[src/rtl/imem_loader.sv]
// Instruction memory loader: fills a DEPTH x 32 store from a
// valid/ready word stream and serves registered reads to the CPU.
`timescale 1ns/1ps
module imem_loader #(
  parameter int DEPTH = 32,
  parameter int AW    = 5
) (
  input  logic          clk,
  input  logic          rst,
  input  logic          start,
  input  logic          in_valid,
  input  logic [31:0]   in_data,
  input  logic          in_last,
  output logic          in_ready,
  input  logic [9:0]    PCaddr,
  output logic [31:0]   instruction,
  output logic          cpu_hold,
  output logic          load_done,
  output logic [AW:0]   word_count,
  output logic          overflow_err
);

  typedef enum logic [1:0] {
    S_IDLE,
    S_LOAD,
    S_DONE
  } state_t;

  localparam logic [AW:0] LP_LAST = (AW+1)'(DEPTH - 1);
  localparam logic [AW:0] LP_ONE  = (AW+1)'(1);

  state_t      r_state;
  state_t      w_next;
  logic [31:0] r_mem [DEPTH];
  logic [AW:0] r_cnt;
  logic [AW:0] w_cnt_nxt;
  logic        r_ovf;
  logic        w_ovf_nxt;
  logic        w_xfer;
  logic        w_full;
  logic        w_in_range;
  logic [31:0] r_instr;

  assign w_full       = (r_cnt == LP_LAST);
  assign w_in_range   = (PCaddr[9:AW] == '0);
  assign word_count   = r_cnt;
  assign overflow_err = r_ovf;
  assign instruction  = r_instr;

  // Next-state, counter/flag update and state-decoded outputs
  always_comb begin
    w_next    = r_state;
    w_cnt_nxt = r_cnt;
    w_ovf_nxt = r_ovf;
    w_xfer    = 1'b0;
    in_ready  = 1'b0;
    cpu_hold  = 1'b1;
    load_done = 1'b0;
    unique case (r_state)
      S_IDLE: begin
        if (start) begin
          w_next    = S_LOAD;
          w_cnt_nxt = '0;
        end
      end
      S_LOAD: begin
        in_ready = 1'b1;
        w_xfer   = in_valid;
        if (in_valid) begin
          w_cnt_nxt = r_cnt + LP_ONE;
          if (in_last) begin
            w_next = S_DONE;
          end else if (w_full) begin
            w_next    = S_DONE;
            w_ovf_nxt = 1'b1;
          end
        end
      end
      S_DONE: begin
        cpu_hold  = 1'b0;
        load_done = 1'b1;
        if (start) begin
          w_next    = S_LOAD;
          w_cnt_nxt = '0;
          w_ovf_nxt = 1'b0;
        end
      end
      default: begin
        w_next = S_IDLE;
      end
    endcase
  end

  // Control state: FSM, word counter and sticky overflow flag
  always_ff @(posedge clk or posedge rst) begin
    if (rst) begin
      r_state <= S_IDLE;
      r_cnt   <= '0;
      r_ovf   <= 1'b0;
    end else begin
      r_state <= w_next;
      r_cnt   <= w_cnt_nxt;
      r_ovf   <= w_ovf_nxt;
    end
  end

  // Storage write; no reset so contents survive reloads and resets
  always_ff @(posedge clk) begin
    if (w_xfer) begin
      r_mem[r_cnt[AW-1:0]] <= in_data;
    end
  end

  // Registered read; out-of-range addresses return zero
  always_ff @(posedge clk or posedge rst) begin
    if (rst) begin
      r_instr <= '0;
    end else if (w_in_range) begin
      r_instr <= r_mem[PCaddr[AW-1:0]];
    end else begin
      r_instr <= '0;
    end
  end

endmodule

[config.mk]
export PLATFORM = ihp-sg13g2
export DESIGN_NAME = imem_loader
export DESIGN_NICKNAME = d
export VERILOG_FILES = /design/src/rtl/imem_loader.sv
export SDC_FILE = /design/constraint.sdc
export NUM_CORES = 1
export LEC_CHECK = 0
export BUFFER_PORTS_ARGS = -buffer_cell sg13g2_buf_2
export CORE_MARGIN = 22
export CORE_UTILIZATION = 37
export CTS_BUF_LIST = sg13g2_buf_4 sg13g2_buf_8
export DETAILED_ROUTE_END_ITERATION = 16
export MAX_ROUTING_LAYER = Metal4
export PLACE_DENSITY = 0.61
export SLEW_MARGIN = 10
export SYNTH_ARGS = -nofsm -noshare
export SYNTH_HDL_FRONTEND = slang
export SYNTH_SLANG_ARGS = --single-unit
[constraint.sdc]
create_clock -name clk -period 2.3 [get_ports clk]
set_clock_uncertainty 0.15 [all_clocks]
set_input_delay 0.575 -clock clk [delete_from_list [all_inputs] [get_ports clk]]
set_output_delay 0.575 -clock clk [all_outputs]
set_load 0.02 [all_outputs]
[ihp-sg13g2_excerpts/config.mk]
# Some lines of ihp-sg13g2/config.mk
# The design's config.mk overrides what is set with ?=.
export DONT_USE_CELLS += \
sg13g2_lgcp_1 \
sg13g2_sighold \
sg13g2_slgcp_1 \
sg13g2_dfrbp_2
export CORE_MARGIN ?= 17.5
export PLACE_DENSITY ?= 0.65
export MIN_ROUTING_LAYER    ?= Metal2
export MAX_ROUTING_LAYER    ?= Metal5
[ihp-sg13g2_excerpts/tech.lef]
# Some lines of ihp-sg13g2/lef/sg13g2_tech.lef
LAYER Metal1
  TYPE ROUTING ;
  DIRECTION HORIZONTAL ;
  PITCH 0.42 ;
  WIDTH 0.16 ;
END Metal1
LAYER Metal2
  TYPE ROUTING ;
  DIRECTION VERTICAL ;
  PITCH 0.48 ;
  WIDTH 0.20 ;
END Metal2
LAYER Metal3
  TYPE ROUTING ;
  DIRECTION HORIZONTAL ;
  PITCH 0.42 ;
  WIDTH 0.20 ;
END Metal3
LAYER Metal4
  TYPE ROUTING ;
  DIRECTION VERTICAL ;
  PITCH 0.48 ;
  WIDTH 0.20 ;
END Metal4
LAYER Metal5
  TYPE ROUTING ;
  DIRECTION HORIZONTAL ;
  PITCH 0.42 ;
  WIDTH 0.20 ;
END Metal5
# Some lines of ihp-sg13g2/lef/sg13g2_stdcell.lef
SITE CoreSite
  CLASS CORE ;
  SIZE 0.48 BY 3.78 ;
END CoreSite
[ihp-sg13g2_excerpts/setRC.tcl]
# Some lines of ihp-sg13g2/setRC.tcl
# Resistance in kohm and capacitance in pF, per um of wire. Final timing uses extracted values instead.
set_layer_rc -layer Metal2 -resistance 2.53519E-03 -capacitance 1.69121E-04
set_layer_rc -layer Metal3 -resistance 1.54329E-03 -capacitance 1.82832E-04
set_layer_rc -layer Metal4 -resistance 6.31424E-04 -capacitance 1.66454E-04
set_layer_rc -layer Metal5 -resistance 6.84051E-04 -capacitance 8.57431E-05
set_wire_rc -signal -resistance 2.07259E-03 -capacitance 1.73072E-04
set_wire_rc -clock -resistance 2.48603E-03 -capacitance 1.44812E-04
[ihp-sg13g2_excerpts/cells.lib]
/* Parts of the Liberty data used for synthesis and timing (excerpt, values as in the source).
   Cells: for some kinds of gate, the type with the most instances after synthesis of run 1. Some
   cells of the worst setup path after layout of run 1 are included. Some of that path's arcs have
   their delay table, in full. Where several tables fit an arc's edges, the slowest sets its delay;
   tables that set no delay on this path are left out. Everything else is left out. */
/* ihp-sg13g2/lib/sg13g2_stdcell_typ_1p20V_25C.lib */
library (sg13g2_stdcell_typ_1p20V_25C) {
  delay_model : table_lookup;
  capacitive_load_unit (1,pf);
  leakage_power_unit : "1pW";
  time_unit : "1ns";
  voltage_unit : "1V";
  nom_temperature : 25;
  nom_voltage : 1.2;
  operating_conditions (sg13g2_stdcell_typ_1p20V_25C) {
    process : 1;
    temperature : 25;
    voltage : 1.2;
  }
  lu_table_template (TIMING_DELAY_7x7ds1) {
    variable_1 : input_net_transition;
    variable_2 : total_output_net_capacitance;
  }
  cell (sg13g2_buf_1) {
    area : 7.2576;
    cell_leakage_power : 110.317;
    pin (X) {
      direction : "output";
      function : "A";
    }
    pin (A) {
      direction : "input";
      capacitance : 0.00226339;
      rise_capacitance : 0.00229273;
      fall_capacitance : 0.00223405;
    }
  }
  cell (sg13g2_buf_4) {
    area : 14.5152;
    pin (X) {
      direction : "output";
      function : "A";
      timing () {
        related_pin : "A";
        timing_sense : positive_unate;
        timing_type : combinational;
        cell_rise (TIMING_DELAY_7x7ds1) {
          index_1 ("0.0186, 0.0966, 0.174, 0.3294, 0.6408, 1.263, 2.5074");
          index_2 ("0.001, 0.0936, 0.156, 0.2592, 0.432, 0.72, 1.2");
          values ( \
            "0.0708627, 0.146472, 0.190494, 0.262318, 0.382614, 0.582578, 0.915767", \
            "0.112562, 0.189354, 0.233147, 0.305124, 0.425221, 0.625319, 0.958699", \
            "0.142069, 0.221334, 0.264958, 0.336668, 0.456993, 0.657009, 0.989728", \
            "0.186016, 0.270647, 0.313167, 0.384914, 0.504516, 0.704125, 1.03711", \
            "0.250398, 0.343617, 0.387176, 0.458528, 0.576566, 0.774763, 1.10751", \
            "0.343592, 0.452729, 0.497676, 0.567669, 0.685707, 0.882699, 1.21466", \
            "0.476174, 0.609273, 0.659483, 0.731131, 0.84833, 1.04444, 1.3752" \
          );
        }
      }
    }
    pin (A) {
      direction : "input";
      capacitance : 0.00370215;
      rise_capacitance : 0.0038592;
      fall_capacitance : 0.00354511;
    }
  }
  cell (sg13g2_dfrbpq_1) {
    area : 48.9888;
    cell_leakage_power : 510.516;
    pin (Q) {
      direction : "output";
      function : "IQ";
    }
    pin (CLK) {
      direction : "input";
      capacitance : 0.00276968;
      rise_capacitance : 0.00296935;
      fall_capacitance : 0.00253673;
    }
    pin (D) {
      direction : "input";
      capacitance : 0.00141962;
      rise_capacitance : 0.00140953;
      fall_capacitance : 0.00142972;
    }
    pin (RESET_B) {
      direction : "input";
      capacitance : 0.00508666;
      rise_capacitance : 0.00509659;
      fall_capacitance : 0.00507838;
    }
    ff (IQ,IQN) {
      clear : "RESET_B'";
      clocked_on : "CLK";
      next_state : "D";
    }
  }
  cell (sg13g2_mux2_1) {
    area : 18.144;
    cell_leakage_power : 246.339;
    pin (X) {
      direction : "output";
      function : "(!S*A0)+(S*A1)";
    }
    pin (A0) {
      direction : "input";
      capacitance : 0.00278055;
      rise_capacitance : 0.00282301;
      fall_capacitance : 0.00273808;
    }
    pin (A1) {
      direction : "input";
      capacitance : 0.00288461;
      rise_capacitance : 0.0029269;
      fall_capacitance : 0.00284232;
    }
    pin (S) {
      direction : "input";
      capacitance : 0.00505031;
      rise_capacitance : 0.00509659;
      fall_capacitance : 0.00500403;
    }
  }
  cell (sg13g2_mux4_1) {
    area : 38.1024;
    pin (X) {
      direction : "output";
      function : "(A0*(!S0*!S1))+(A1*(S0*!S1))+(A2*(!S0*S1))+(A3*(S0*S1))";
      timing () {
        related_pin : "S1";
        timing_sense : negative_unate;
        timing_type : combinational;
        when : "(A1 * !A3 * S0)";
        cell_fall (TIMING_DELAY_7x7ds1) {
          index_1 ("0.0186, 0.0966, 0.174, 0.3294, 0.6408, 1.263, 2.5074");
          index_2 ("0.001, 0.0234, 0.039, 0.0648, 0.108, 0.18, 0.3");
          values ( \
            "0.107335, 0.187315, 0.227219, 0.287446, 0.384481, 0.543866, 0.80927", \
            "0.141587, 0.220567, 0.259993, 0.320431, 0.41745, 0.577123, 0.842188", \
            "0.163688, 0.241839, 0.280922, 0.340915, 0.43775, 0.597449, 0.862538", \
            "0.193455, 0.271671, 0.310707, 0.370411, 0.466713, 0.625629, 0.890644", \
            "0.236047, 0.31412, 0.353356, 0.413523, 0.509486, 0.668014, 0.932278", \
            "0.292444, 0.372149, 0.411528, 0.471952, 0.568564, 0.727565, 0.991569", \
            "0.370403, 0.45045, 0.490468, 0.551979, 0.650204, 0.811769, 1.07779" \
          );
        }
      }
    }
    pin (A0) {
      direction : "input";
      capacitance : 0.0027824;
      rise_capacitance : 0.00282588;
      fall_capacitance : 0.00273892;
    }
    pin (A1) {
      direction : "input";
      capacitance : 0.00275974;
      rise_capacitance : 0.00280055;
      fall_capacitance : 0.00271894;
    }
    pin (A2) {
      direction : "input";
      capacitance : 0.00278105;
      rise_capacitance : 0.0028228;
      fall_capacitance : 0.0027393;
    }
    pin (A3) {
      direction : "input";
      capacitance : 0.00284281;
      rise_capacitance : 0.00288339;
      fall_capacitance : 0.00280222;
    }
    pin (S0) {
      direction : "input";
      capacitance : 0.00824878;
      rise_capacitance : 0.00983066;
      fall_capacitance : 0.0066669;
    }
    pin (S1) {
      direction : "input";
      capacitance : 0.00501805;
      rise_capacitance : 0.0050733;
      fall_capacitance : 0.0049628;
    }
  }
  cell (sg13g2_nand2b_1) {
    area : 9.072;
    cell_leakage_power : 128.618;
    pin (Y) {
      direction : "output";
      function : "!(!A_N*B)";
    }
    pin (A_N) {
      direction : "input";
      capacitance : 0.00224218;
      rise_capacitance : 0.0022721;
      fall_capacitance : 0.00221226;
    }
    pin (B) {
      direction : "input";
      capacitance : 0.00302537;
      rise_capacitance : 0.00314371;
      fall_capacitance : 0.00290704;
    }
  }
  cell (sg13g2_o21ai_1) {
    area : 9.072;
    cell_leakage_power : 126.64;
    pin (Y) {
      direction : "output";
      function : "!((A1+A2)*B1)";
    }
    pin (A1) {
      direction : "input";
      capacitance : 0.00337155;
      rise_capacitance : 0.00346418;
      fall_capacitance : 0.00327892;
    }
    pin (A2) {
      direction : "input";
      capacitance : 0.0033406;
      rise_capacitance : 0.00352754;
      fall_capacitance : 0.00315366;
    }
    pin (B1) {
      direction : "input";
      capacitance : 0.00320963;
      rise_capacitance : 0.00329962;
      fall_capacitance : 0.00311964;
    }
  }
}
== Word level (Yosys, flattened, before mapping) ==
Memories as Yosys holds them, arrays and structs flattened.
Cells that the tools add are included.

* Register bits: 41
* Memory bits (writable): 1,024
* Input port bits: 47
* Output and inout bits: 42
* Memories: 1

* $add $sub $neg: 1
* Equality and inequality tests: 9
* Multiplexer cells: 20
* Reduce and logical (&&, ||, !) cells: 8

{| class="wikitable"
|+ Memories
! memory !! depth !! bits a word !! read ports !! clocked after memory_dff !! write ports !! RTL line !! source
|-
| r_mem || 32 || 32 || 1 || 0 || 1 || 34 || <nowiki>logic [31:0] r_mem [DEPTH];</nowiki>
|}

{| class="wikitable"
|+ Operators by type and width
! cell !! count
|-
| two-way mux 32 bit || 1
|-
| two-way mux 6 bit || 2
|-
| case mux 6 bit (2 select lines) || 1
|-
| two-way mux 1 bit || 10
|-
| two-way mux 2 bit || 4
|-
| inequality test 2 bit, second input constant || 4
|-
| adder 6 x 1 -> 6 bit, second input constant || 1
|-
| equality test 6 x 5 -> 1 bit, second input constant || 1
|-
| AND reduction 3 bit || 2
|-
| logical NOT 5 bit || 1
|-
| AND reduction 5 bit || 1
|-
| case mux 2 bit (2 select lines) || 1
|-
| nonzero test 2 bit || 2
|-
| inequality test 3 bit, second input constant || 1
|-
| equality test 2 x 1 -> 1 bit, second input constant || 1
|-
| equality test 2 bit, second input constant || 1
|-
| logical NOT 2 bit || 1
|-
| inequality test 2 x 1 -> 1 bit, second input constant || 1
|-
| case mux 1 bit (2 select lines) || 1
|-
| OR reduction 2 bit || 1
|}

== Depth between registers and ports, before layout ==
Gate-level depths: netlist of run 1.

* Depth in word-level cells: 5
* Depth in mapped cells: 9

== Worst setup path after synthesis of run 1 ==
No wires, ideal clock.

* Kind: input port to flip-flop
* Start point: in PCaddr[2]
* End point: reg r_instr[10], in the netlist instruction[10]
* Arrival time: 1,430 ps
* Setup slack: 584 ps
* Cell stages on the path: 7
* Path buffers: 3
* Cell sequence: buf_4 -> buf_4 -> buf_4 -> mux4_1 -> mux2_1 -> o21ai_1 -> a221oi_1

* Longest elaborated chain between the ends: 2

{| class="wikitable"
|+ Ends and longest elaborated chain
! item !! RTL line !! source
|-
| from (decl) || 15 || <nowiki>input logic [9:0] PCaddr,</nowiki>
|-
| memory (32 x 32 bit) || - ||
|-
| two-way mux 32 bit || 118 || <nowiki>end else if (w_in_range) begin</nowiki>
|-
| to (signal assigned) || 119 || <nowiki>r_instr <= r_mem[PCaddr[AW-1:0]];</nowiki>
|-
| to (decl) || 42 || <nowiki>logic [31:0] r_instr;</nowiki>
|}

Every way passes these cells.
A chain may end at the register's enable or synchronous reset.

== Worst setup path in the final report of run 1 ==
* Start point: in PCaddr[1]
* End point: reg r_instr[25], in the netlist instruction[25]

The elaborated chain is that of the path after synthesis.

== The excerpt's cells in the synthesized netlist of run 1 ==
{| class="wikitable"
|+ Cells by type
! library cell !! count !! area (um^2)
|-
| mux2_1 || 1,088 || 19,740.7
|-
| dfrbpq_1 || 1,065 || 52,173.1
|-
| mux4_1 || 255 || 9,716.1
|-
| buf_1 || 148 || 1,074.1
|-
| buf_4 || 61 || 885.4
|-
| o21ai_1 || 56 || 508.0
|-
| nand2b_1 || 50 || 453.6
|-
| other types (27) || 382 || 5,937.9
|-
| all cells || 3,105 || 90,488.9
|}

== Cell delays on the worst setup path of the routed design of run 1 ==
Extracted parasitics: loads include the wires, and delays are computed at the effective capacitance, not at the whole load.

* Kind: input port to flip-flop
* Input arrival: 0.5750 ns

{| class="wikitable"
|+ Arc by arc
! library cell !! arc !! edges !! wire delay to the input (ns) !! slew at the input (ns) !! fanout !! load capacitance (pF) !! arc delay (ns) !! arrival at the output (ns)
|-
| buf_2 || A to X || rise to rise || 0.0000 || 0.0001 || 2 || 0.0675 || 0.1427 || 0.7177
|-
| buf_16 || A to X || rise to rise || 0.0066 || 0.1443 || 8 || 0.0730 || 0.1226 || 0.8470
|-
| buf_4 || A to X || rise to rise || 0.0012 || 0.0364 || 6 || 0.0504 || 0.1205 || 0.9687
|-
| buf_2 || A to X || rise to rise || 0.0009 || 0.0650 || 2 || 0.0239 || 0.1134 || 1.0830
|-
| buf_1 || A to X || rise to rise || 0.0005 || 0.0592 || 8 || 0.0584 || 0.2298 || 1.3132
|-
| buf_1 || A to X || rise to rise || 0.0006 || 0.2419 || 7 || 0.0597 || 0.2851 || 1.5990
|-
| mux4_1 || S1 to X || rise to fall || 0.0001 || 0.2477 || 1 || 0.0064 || 0.1967 || 1.7957
|-
| mux2_1 || A1 to X || fall to fall || 0.0001 || 0.0495 || 1 || 0.0053 || 0.1239 || 1.9197
|-
| a221oi_1 || A2 to Y || fall to rise || 0.0000 || 0.0410 || 1 || 0.0130 || 0.2342 || 2.1540
|-
| a221oi_1 || C1 to Y || rise to fall || 0.0003 || 0.2230 || 1 || 0.0018 || 0.0731 || 2.2274
|}

* Arrival time: 2.2274 ns
* Data required time: 2.4971 ns
* Setup slack: 0.2697 ns

==> summary.txt, run 1 <==
GRT
  – Vias in the first global route: 31042
  – Initial antenna violation count: 4
  – Largest net degree at the start of global routing: 17
  – Tot GR Track Use: 0.114
  – First-pass GRT wire length: 267 mm
  – Grt ovf: 0

Place
  – I/O Buffers: 88
  – Cell area after placement: 98800 um^2
  – Post-DP HPWL: 141 mm
  – Final GP Congestion: 0.579

Worst setup path
  – Max stage delay cell, worst path: buf_1
  – Max stage delay on crit path: 0.29 ns
  – CP Max Fanout: 8
  – Critical-path cell list: buf_2 -> buf_16 -> buf_4 -> buf_2 -> buf_1 -> buf_1 -> mux4_1 -> mux2_1 -> a221oi_1 -> a221oi_1
  – Worst path required time: 2.50 ns
  – CP endpoint kind: register
  – Crit start category: input port
  – Crit path arrival time: 2.23 ns
  – Critical path type: input port to register

Clock tree
  – Inserted Clock Buffers: 183
  – Clock root buffer: buf_8
  – Post-CTS Setup Repair Bufs: 0
  – Clk pin slew, worst setup/hold paths: 0.03 ns
  – CTS tree: built
  – # H-tree levels: 5
  – Worst-Skew Late Latency: 0.49 ns
  – CTS Hold Bufs: 0
  – Post-cts repair resize count: 0
  – Maximum clock path buffer count: 4
  – CTS Sinks: 1065

Die
  – Die Ht: 539 um
  – Tap cells: 0
  – Total die area: 290000 um^2
  – I/O pins: 89
  – Initial core utilization: 0.372
  – Num rows: 130
  – Core area: 243000 um^2
  – Horiz. Die Dim: 539 um

STA
  – Max Freq: 0.493 GHz
  – Max-fanout violation count: 1
  – Endpoints failing setup: 0
  – RSZ-0062 raised after global routing: no
  – Headroom to the max-slew limit: 0.829
  – Final slew viol count: 0
  – Final Hold Vio Count: 0
  – Final min period: 2.03 ns
  – Tightest Pin Transition: 0.428 ns
  – Period utilization: 0.883

Detailed routing
  – Vias post-DR: 27927
  – Post-route ant nets: 0
  – DRT Pass-1 Iters: 4
  – Initial drt markers: 1219
  – WL/cell: 41.1 um
  – Residual DRC count: 0
  – Final wirelength: 188 mm
  – Drt via density: 6.12

Power
  – Static leakage: 9.38 uW
  – Design Power: 42900 uW
  – Maximum VDD drop: 9.06 mV
  – P per Cell Area: 415 nW/um^2

Status
  – Run status: finished with violations
  – Failing checks: max-fanout violations

Yosys
  – YS warnings: 1
  – Post-Synthesis Cells: 3105
  – Mean Syn Cell Area: 29.1 um^2
  – Synthesized flop and latch total: 1065
  – Sequential share of the synthesized area: 0.577
  – Ys flop type: dfrbpq_1
  – Yosys cell types: 34
  – Mapped Area: 90500 um^2

Finish
  – Reg area: 52200 um^2
  – Nets: 4602
  – Fill cell count: 13724
  – Layout area overhead: 14.1%
  – Design area: 103000 um^2
  – Layout cell share with drive strength beyond 1: 0.121
  – Multi-input combinational cell area: 32600 um^2

Worst hold path
  – Hold Path Class: input port to register

Run
  – Max Cap Viol: 0
[through the flow]
step	TNS [ns]	setup WS (ns)	hold WS [ns]	utilization	instances
2_1_floorplan	0	0.584	0.148	-	4128
3_3_place_gp	-0.297	-0.0970	0.124	0.407	4368
3_5_place_dp	-1.76	-0.284	0.138	0.407	4370
4_1_cts	0	0.292	0.0452	0.425	4561
5_1_grt	0	0.203	0.0488	0.425	4562
6_report	0	0.270	0.126	0.425	4562
[cell usage in the layout (no fill, tap or decap), types with 7 or more instances in the layout]
cell / count
buf_1: 288
o21ai_1: 56
nor2b_1: 14
nand2_1: 7
a22oi_1: 18
mux2_1: 1088
nor2_2: 21
tiehi: 1024
nand4_1: 7
and2_1: 7
buf_4: 57
nand2b_1: 50
nor2_1: 22
buf_2: 205
mux4_1: 255
a21oi_1: 10
buf_8: 258
nor3_1: 11
dfrbpq_1: 1065
a221oi_1: 45
inv_1: 10
[flip-flops by register name, indices dropped and copies added, names as in the netlist]
signal        cells
r_mem          1024
instruction      32
word_count        6
r_state           2
overflow_err      1
[worst paths after layout]
| path | start | endpoint | slack, ns | cells past startpoint |
|---|---|---|---|---|
| min reg2reg | overflow_err | overflow_err | 0.14 | 2 |
| min in group asynchronous | rst | instruction[24] | 0.54 | 2 |
| max in group asynchronous | rst | instruction[19] | 1.02 | 3 |
| max | PCaddr[1] | instruction[25] | 0.27 | 10 |
| max reg2reg | r_state[0] | r_mem[10][2] | 0.42 | 6 |
| min | start | overflow_err | 0.13 | 2 |
[kinds of logic after synthesis]
| logic type | synth area share |
|---|---|
| compound gates | 0.0163 |
| xor+xnor | 0.000160 |
| buf+inv | 0.0633 |
| flops | 0.577 |
| mux | 0.326 |
| other cells | 0.0000802 |
| simple gates | 0.0181 |
[synth_stat cells, types with 9 or more instances]
master / n / area (um^2)
buf_8: 126 / 2970
a21oi_1: 10 / 90.7
o21ai_1: 56 / 508
dfrbpq_1: 1065 / 52200
mux4_1: 255 / 9720
nor2_2: 21 / 229
buf_1: 148 / 1070
a22oi_1: 18 / 195
buf_2: 36 / 327
buf_16: 9 / 408
a221oi_1: 45 / 653
nand2b_1: 50 / 454
nor2b_1: 14 / 127
inv_1: 10 / 54.4
mux2_1: 1088 / 19700
buf_4: 61 / 885
nor3_1: 11 / 99.8
nor2_1: 22 / 160
[cell type report]
class / instances / area share
clock inverter: 2 / 0.000176
clock buffer: 189 / 0.0432
inverter: 11 / 0.000597
timing repair buffer: 622 / 0.0633
multi-input combinational: 1648 / 0.315
tie: 1024 / 0.0720
antenna: 1 / 0.0000527
sequential: 1065 / 0.505
[per-layer routing]
layer | routed length, um | track usage | up-vias
Metal1 | - | - | 14444
Metal2 | 97500 | 0.194 | 13230
Metal3 | 88200 | 0.142 | 253
Metal4 | 2010 | 0.000243 | 0
Metal5 | 0 | - | -
[where the power goes]
group	total [uW]	switching, uW	internal (uW)
combinational	3650	1480	2170
clock	11000	4890	6070
sequential	28300	640	27600
[worst max-delay path: cells and delay by family]
family | cells | cell delay, ns
buffers and inverters | 6 | 1.01
muxes | 2 | 0.32
AOI/OAI and AO/OA | 2 | 0.30
(Power assumes the default switching activity.)
==> inputs of run 2 (changes only) <==
--- a/config.mk
+++ b/config.mk
@@ -12,6 +12,7 @@
 export DETAILED_ROUTE_END_ITERATION = 16
 export MAX_ROUTING_LAYER = Metal4
 export PLACE_DENSITY = 0.61
+export RECOVER_POWER = 100
 export SLEW_MARGIN = 10
 export SYNTH_ARGS = -nofsm -noshare
 export SYNTH_HDL_FRONTEND = slang
==> summary.txt, run 2 (synthesis gave the netlist of run 1 again) <==
Finish
  – Multi-input combinational cell area: 32500 um^2 (was 32600 um^2)
  – Nets: 4602 (unchanged)
  – Design area: 103000 um^2 (about the same)
  – Layout cell share with drive strength beyond 1: 0.0822 (was 0.121)
  – Reg area: 52200 um^2 (unchanged)
  – Max reg flops: 1024 (unchanged)
  – Layout area overhead: 13.3% (was 14.1%)
  – Commonest non-fill, non-tap cell in the layout: mux2_1 (unchanged)
  – Fill cell count: 13829 (was 13724)
  – Most frequent cells in the layout: mux2_1 (1088), dfrbpq_1 (1065), tiehi (1024), buf_1 (443), mux4_1 (255) (was mux2_1 (1088), dfrbpq_1 (1065), tiehi (1024), buf_1 (288), buf_8 (258))

GRT
  – Largest net degree at the start of global routing: 17 (unchanged)
  – First-pass GRT wire length: 267 mm (unchanged)
  – Vias in the first global route: 31042 (unchanged)
  – Initial antenna violation count: 6 (was 4)
  – Tot GR Track Use: 0.114 (unchanged)
  – Grt ovf: 0 (unchanged)

Clock tree
  – CTS Hold Bufs: 0 (unchanged)
  – Post-CTS Setup Repair Bufs: 0 (unchanged)
  – Clock root buffer: buf_8 (unchanged)
  – # H-tree levels: 5 (unchanged)
  – Worst-Skew Late Latency: 0.49 ns (about the same)
  – Maximum clock path buffer count: 4 (unchanged)
  – CTS tree: built (unchanged)
  – Inserted Clock Buffers: 183 (unchanged)
  – Post-cts repair resize count: 0 (unchanged)
  – Clk pin slew, worst setup/hold paths: 0.03 ns (about the same)
  – CTS Sinks: 1065 (unchanged)

Power
  – Design Power: 42800 uW (was 42900 uW)
  – Pint: 35800 uW (was 35900 uW)
  – Net Sw Frac: 0.163 (about the same)
  – Combinational group share of total power: 0.084 (was 0.085)
  – Clock power frac: 0.256 (about the same)
  – Maximum VDD drop: 7.80 mV (was 9.06 mV)
  – P per Cell Area: 418 nW/um^2 (was 415 nW/um^2)
  – Sequential Power Share: 0.660 (was 0.659)
  – P_sw: 6990 uW (was 7010 uW)
  – Static leakage: 9.39 uW (was 9.38 uW)

Die
  – Num rows: 130 (unchanged)
  – Die Ht: 539 um (unchanged)
  – Total die area: 290000 um^2 (unchanged)
  – Initial core utilization: 0.372 (unchanged)
  – Tap cells: 0 (unchanged)
  – Core area: 243000 um^2 (unchanged)
  – Horiz. Die Dim: 539 um (unchanged)
  – I/O pins: 89 (unchanged)

STA
  – Endpoints failing setup: 0 (unchanged)
  – Final min period: 2.10 ns (was 2.03 ns)
  – Max Freq: 0.475 GHz (was 0.493 GHz)
  – Period utilization: 0.915 (was 0.883)
  – Headroom to the max-slew limit: 0.788 (was 0.829)
  – RSZ-0062 raised after global routing: no (unchanged)
  – Final Hold Vio Count: 0 (unchanged)
  – Max-fanout violation count: 1 (unchanged)
  – Final slew viol count: 0 (unchanged)
  – Tightest Pin Transition: 0.532 ns (was 0.428 ns)

Detailed routing
  – Final wirelength: 188 mm (about the same)
  – DRT Pass-1 Iters: 5 (was 4)
  – DR WL Metal4: 1.81 mm (was 2.01 mm)
  – Post-route ant nets: 0 (unchanged)
  – WL/cell: 41.1 um (about the same)
  – Initial drt markers: 1110 (was 1219)
  – Drt via density: 6.13 (was 6.12)
  – WL Metal2: 97.6 mm (was 97.5 mm)
  – Residual DRC count: 0 (unchanged)
  – DR WL Metal3: 88.3 mm (was 88.2 mm)
  – Vias post-DR: 27983 (was 27927)

Worst setup path
  – Crit path arrival time: 2.29 ns (was 2.23 ns)
  – Max stage delay cell, worst path: buf_1 (unchanged)
  – Critical-path cell list: buf_1 -> buf_8 -> buf_8 -> buf_1 -> buf_1 -> mux4_1 -> a221oi_1 -> a221oi_1 (was buf_2 -> buf_16 -> buf_4 -> buf_2 -> buf_1 -> buf_1 -> mux4_1 -> mux2_1 -> a221oi_1 -> a221oi_1)
  – CP endpoint kind: register (unchanged)
  – Critical path type: input port to register (unchanged)
  – Worst path required time: 2.49 ns (was 2.50 ns)
  – Max stage delay on crit path: 0.38 ns (was 0.29 ns)
  – Buf+Inv Stages, Crit Path: 5 (was 6)
  – Crit start category: input port (unchanged)
  – Most used cell along the critical path: buf_1
  – CP Max Fanout: 8 (unchanged)
  – Top delay family on crit path: buffers and inverters (unchanged)

Status
  – Run status: finished with violations (unchanged)
  – Failing checks: max-fanout violations (unchanged)

Place
  – Post-DP HPWL: 141 mm (unchanged)
  – I/O Buffers: 88 (unchanged)
  – Final GP Congestion: 0.579 (unchanged)
  – Cell area after placement: 98800 um^2 (unchanged)

Worst hold path
  – Hold Path Class: input port to register (unchanged)

Run
  – Max Cap Viol: 0 (unchanged)
-- run 2: cell count changes in the layout (fill, tap and decap cells not counted) --
cell / before / now
nor2_1: 22 / 41
nor2_2: 21 / 2
nor2b_2: 1 / 0
buf_2: 205 / 95
buf_1: 288 / 443
buf_8: 258 / 244
buf_4: 57 / 26
nor2b_1: 14 / 15
-- run 2: power groups by stage --
stage                     logic [uW]  clock network, uW  registers (uW)
after global routing            3920              11700           28400
after floorplan                 3000                  0           28300
after CTS                       3660              11000           28300
after detailed placement        3630                  0           28500
final                           3620              11000           28300
after global placement          3600                  0           28500
-- run 2: final timing paths --
| check | start | endpoint | slack (ns) | cells past startpoint |
|---|---|---|---|---|
| max in group asynchronous | rst | instruction[22] | 0.57 | 4 |
| hold / removal | start | overflow_err | 0.13 | 2 |
| hold reg to reg | overflow_err | overflow_err | 0.14 | 2 |
| setup / recovery | PCaddr[2] | instruction[10] | 0.20 | 8 |
| min in group asynchronous | rst | instruction[24] | 0.51 | 2 |
| setup reg to reg | r_state[0] | r_mem[18][5] | 0.25 | 7 |
-- run 2: layout make-up --
type	instances	area share
diodes	1	0.0000531
clock buffers	189	0.0435
clock inverters	2	0.000177
inverters	11	0.000602
multi-input cells	1648	0.317
flip-flops and latches	1065	0.509
tie cells	1024	0.0725
repair buffers	622	0.0574
-- run 2: through the flow --
step                      instances   util  hold WS [ns]  TNS [ns]  setup WS (ns)
final                          4562  0.422         0.126         0          0.197
after global routing           4562  0.422        0.0488         0          0.117
after CTS                      4561  0.425        0.0452         0          0.292
after detailed placement       4370  0.407         0.138     -1.76         -0.284
after global placement         4368  0.407         0.124    -0.297        -0.0970
after floorplan                4128      -         0.148         0          0.584
-- run 2: per-layer routing --
metal / up-vias / share of wire / global-route usage
Metal4: 0 / 0.0096 / 0.000243
Metal3: 260 / 0.47 / 0.142
Metal5: - / 0 / -
Metal1: 14450 / - / -
Metal2: 13273 / 0.52 / 0.194
==> inputs of run 3 (changes only) <==
--- a/config.mk
+++ b/config.mk
@@ -7,13 +7,13 @@
 export LEC_CHECK = 0
 export BUFFER_PORTS_ARGS = -buffer_cell sg13g2_buf_2
 export CORE_MARGIN = 22
-export CORE_UTILIZATION = 37
+export CORE_UTILIZATION = 60
 export CTS_BUF_LIST = sg13g2_buf_4 sg13g2_buf_8
 export DETAILED_ROUTE_END_ITERATION = 16
 export MAX_ROUTING_LAYER = Metal4
-export PLACE_DENSITY = 0.61
-export RECOVER_POWER = 100
+export PLACE_DENSITY = 0.88
 export SLEW_MARGIN = 10
 export SYNTH_ARGS = -nofsm -noshare
 export SYNTH_HDL_FRONTEND = slang
 export SYNTH_SLANG_ARGS = --single-unit
+export TNS_END_PERCENT = 30
==> summary.txt, run 3 (synthesis gave the netlist of run 1 again) <==
Die
  – Horiz. Die Dim: 432 um (was 539 um)
  – Total die area: 187000 um^2 (was 290000 um^2)
  – Num rows: 102 (was 130)
  – Tap cells: 0 (unchanged)
  – I/O pins: 89 (unchanged)
  – Die Ht: 432 um (was 539 um)
  – Core area: 150000 um^2 (was 243000 um^2)
  – Initial core utilization: 0.605 (was 0.372)

Worst setup path
  – Crit start category: input port (unchanged)
  – Top delay family on crit path: buffers and inverters (unchanged)
  – CP Max Fanout: 8 (unchanged)
  – Reg2Reg Depth: 7 (unchanged)
  – Critical-path cell list: buf_2 -> buf_8 -> buf_1 -> buf_8 -> buf_1 -> mux4_1 -> mux2_1 -> a221oi_1 -> a221oi_1 (was buf_1 -> buf_8 -> buf_8 -> buf_1 -> buf_1 -> mux4_1 -> a221oi_1 -> a221oi_1)
  – Worst path required time: 2.45 ns (was 2.49 ns)
  – Max stage delay cell, worst path: buf_1 (unchanged)
  – R2R setup slack: 0.40 ns (was 0.25 ns)
  – Max stage delay on crit path: 0.26 ns (was 0.38 ns)
  – Crit path arrival time: 2.17 ns (was 2.29 ns)
  – Critical path type: input port to register (unchanged)
  – CP endpoint kind: register (unchanged)
  – Buf+Inv Stages, Crit Path: 5 (unchanged)
  – Critical R2R Capture: r_mem[13][23] (was r_mem[18][5])
  – Worst r2r src: r_state[0] (unchanged)

Run
  – Max Cap Viol: 0 (unchanged)

Finish
  – Layout cell share with drive strength beyond 1: 0.116 (was 0.0822)
  – Non-Filler Instances: 4565 (was 4562)
  – Commonest non-fill, non-tap cell in the layout: mux2_1 (unchanged)
  – Nets: 4605 (was 4602)
  – Most frequent cells in the layout: mux2_1 (1088), dfrbpq_1 (1065), tiehi (1024), buf_1 (309), mux4_1 (255) (was mux2_1 (1088), dfrbpq_1 (1065), tiehi (1024), buf_1 (443), mux4_1 (255))
  – Max reg flops: 1024 (unchanged)
  – Design area: 103000 um^2 (about the same)
  – Layout area overhead: 13.7% (was 13.3%)

Detailed routing
  – Final wirelength: 176 mm (was 188 mm)
  – Residual DRC count: 0 (unchanged)
  – Post-route ant nets: 0 (unchanged)
  – DR WL Metal3: 75.4 mm (was 88.3 mm)
  – DR WL Metal4: 6.54 mm (was 1.81 mm)
  – WL Metal2: 93.6 mm (was 97.6 mm)
  – Vias post-DR: 29264 (was 27983)
  – Initial drt markers: 1739 (was 1110)
  – DRT Pass-1 Iters: 5 (unchanged)
  – Drt via density: 6.41 (was 6.13)
  – WL/cell: 38.5 um (was 41.1 um)

Clock tree
  – Worst-Skew Late Latency: 0.45 ns (was 0.49 ns)
  – CTS Sinks: 1065 (unchanged)
  – CTS Hold Bufs: 0 (unchanged)
  – Post-cts repair resize count: 0 (unchanged)
  – CTS tree: built (unchanged)
  – Post-CTS Setup Repair Bufs: 0 (unchanged)
  – Inserted Clock Buffers: 183 (unchanged)
  – Maximum clock path buffer count: 4 (unchanged)
  – Clk pin slew, worst setup/hold paths: 0.03 ns (about the same)
  – Clock root buffer: buf_8 (unchanged)
  – # H-tree levels: 5 (unchanged)

Place
  – Post-DP HPWL: 131 mm (was 141 mm)
  – Cell area after placement: 98400 um^2 (was 98800 um^2)
  – Inst Count DP: 4373 (was 4370)
  – Dpl ws: -0.107 ns (was -0.284 ns)
  – I/O Buffers: 88 (unchanged)
  – Final GP Congestion: 0.599 (was 0.579)

STA
  – Max Freq: 0.496 GHz (was 0.475 GHz)
  – Final slew viol count: 0 (unchanged)
  – Post-route setup TNS: 0 ns (unchanged)
  – Endpoints failing setup: 0 (unchanged)
  – Headroom to the max-slew limit: 0.792 (was 0.788)
  – Tightest Pin Transition: 0.521 ns (was 0.532 ns)
  – Period utilization: 0.877 (was 0.915)
  – WHS: 0.140 ns (was 0.126 ns)
  – RSZ-0062 raised after global routing: no (unchanged)
  – Max-fanout violation count: 1 (unchanged)
  – Final min period: 2.02 ns (was 2.10 ns)
  – Final worst setup slack: 0.284 ns (was 0.197 ns)
  – Final Hold Vio Count: 0 (unchanged)

GRT
  – Largest net degree at the start of global routing: 17 (unchanged)
  – Initial antenna violation count: 2 (was 6)
  – Tot GR Track Use: 0.164 (was 0.114)
  – Vias in the first global route: 31032 (was 31042)
  – Grt ovf: 0 (unchanged)
  – First-pass GRT wire length: 257 mm (was 267 mm)

Power
  – Maximum VDD drop: 5.09 mV (was 7.80 mV)
  – P per Cell Area: 415 nW/um^2 (was 418 nW/um^2)
  – Static leakage: 3.66 uW (was 9.39 uW)

Worst hold path
  – Hold path endpoint: overflow_err (unchanged)
  – Hold Path Class: register to register (was input port to register)
  – Hold Startpoint: overflow_err (was start)
  – Worst hold path depth: 2 (unchanged)

Status
  – Failing checks: max-fanout violations (unchanged)
  – Run status: finished with violations (unchanged)
## run 3: cell count changes in the layout (fill, tap and decap cells not counted), sizes merged
| cell | change |
|---|---|
| buf | +3 |
## run 3: metal layers
layer | global-route usage | part of all wire | vias to the layer above
Metal1 | - | - | 14449
Metal2 | 0.296 | 0.53 | 14041
Metal3 | 0.184 | 0.43 | 774
Metal4 | 0.00610 | 0.037 | 0
Metal5 | - | 0 | -
## run 3: per-stage QoR
stage               power (uW)   util
global placement         31900  0.658
floorplan                31300      -
detailed placement       32100  0.658
global route             43700  0.688
CTS                      42600  0.688
finish                   42700  0.688
## run 3: worst max path at each step
stage	cells after the start	slack, ns	endpoint	start
5_1_grt	5	0.30	r_mem[29][11]	r_state[0]
3_3_place_gp	7	0.11	instruction[23]	PCaddr[0]
2_1_floorplan	7	0.58	instruction[10]	PCaddr[2]
4_1_cts	9	0.38	instruction[26]	PCaddr[2]
6_report	9	0.28	instruction[26]	PCaddr[2]
3_5_place_dp	9	-0.11	instruction[26]	PCaddr[2]
## run 3: final cells by class
type,count,area (um^2)
sequential,1065,52200
fill,5896,46600
multi-input combinational,1648,32600
tie,1024,7430
timing repair buffer,625,6190
clock buffer,189,4460
inverter,11,61.7
clock inverter,2,23.6
antenna,1,5.44
## run 3: power breakdown
group | switching, uW | internal [uW]
clock network | 4690 | 6070
logic | 1500 | 2150
registers | 701 | 27600
## run 3: worst reg2reg max path, stage by stage (launching register included)
cell and delay, ns:
dfrbpq_1 0.24, nor2b_2 0.21, nand4_1 0.30, buf_1 0.22, nor2_2 0.14, buf_8 0.14
buf_2 0.19, mux2_1 0.20
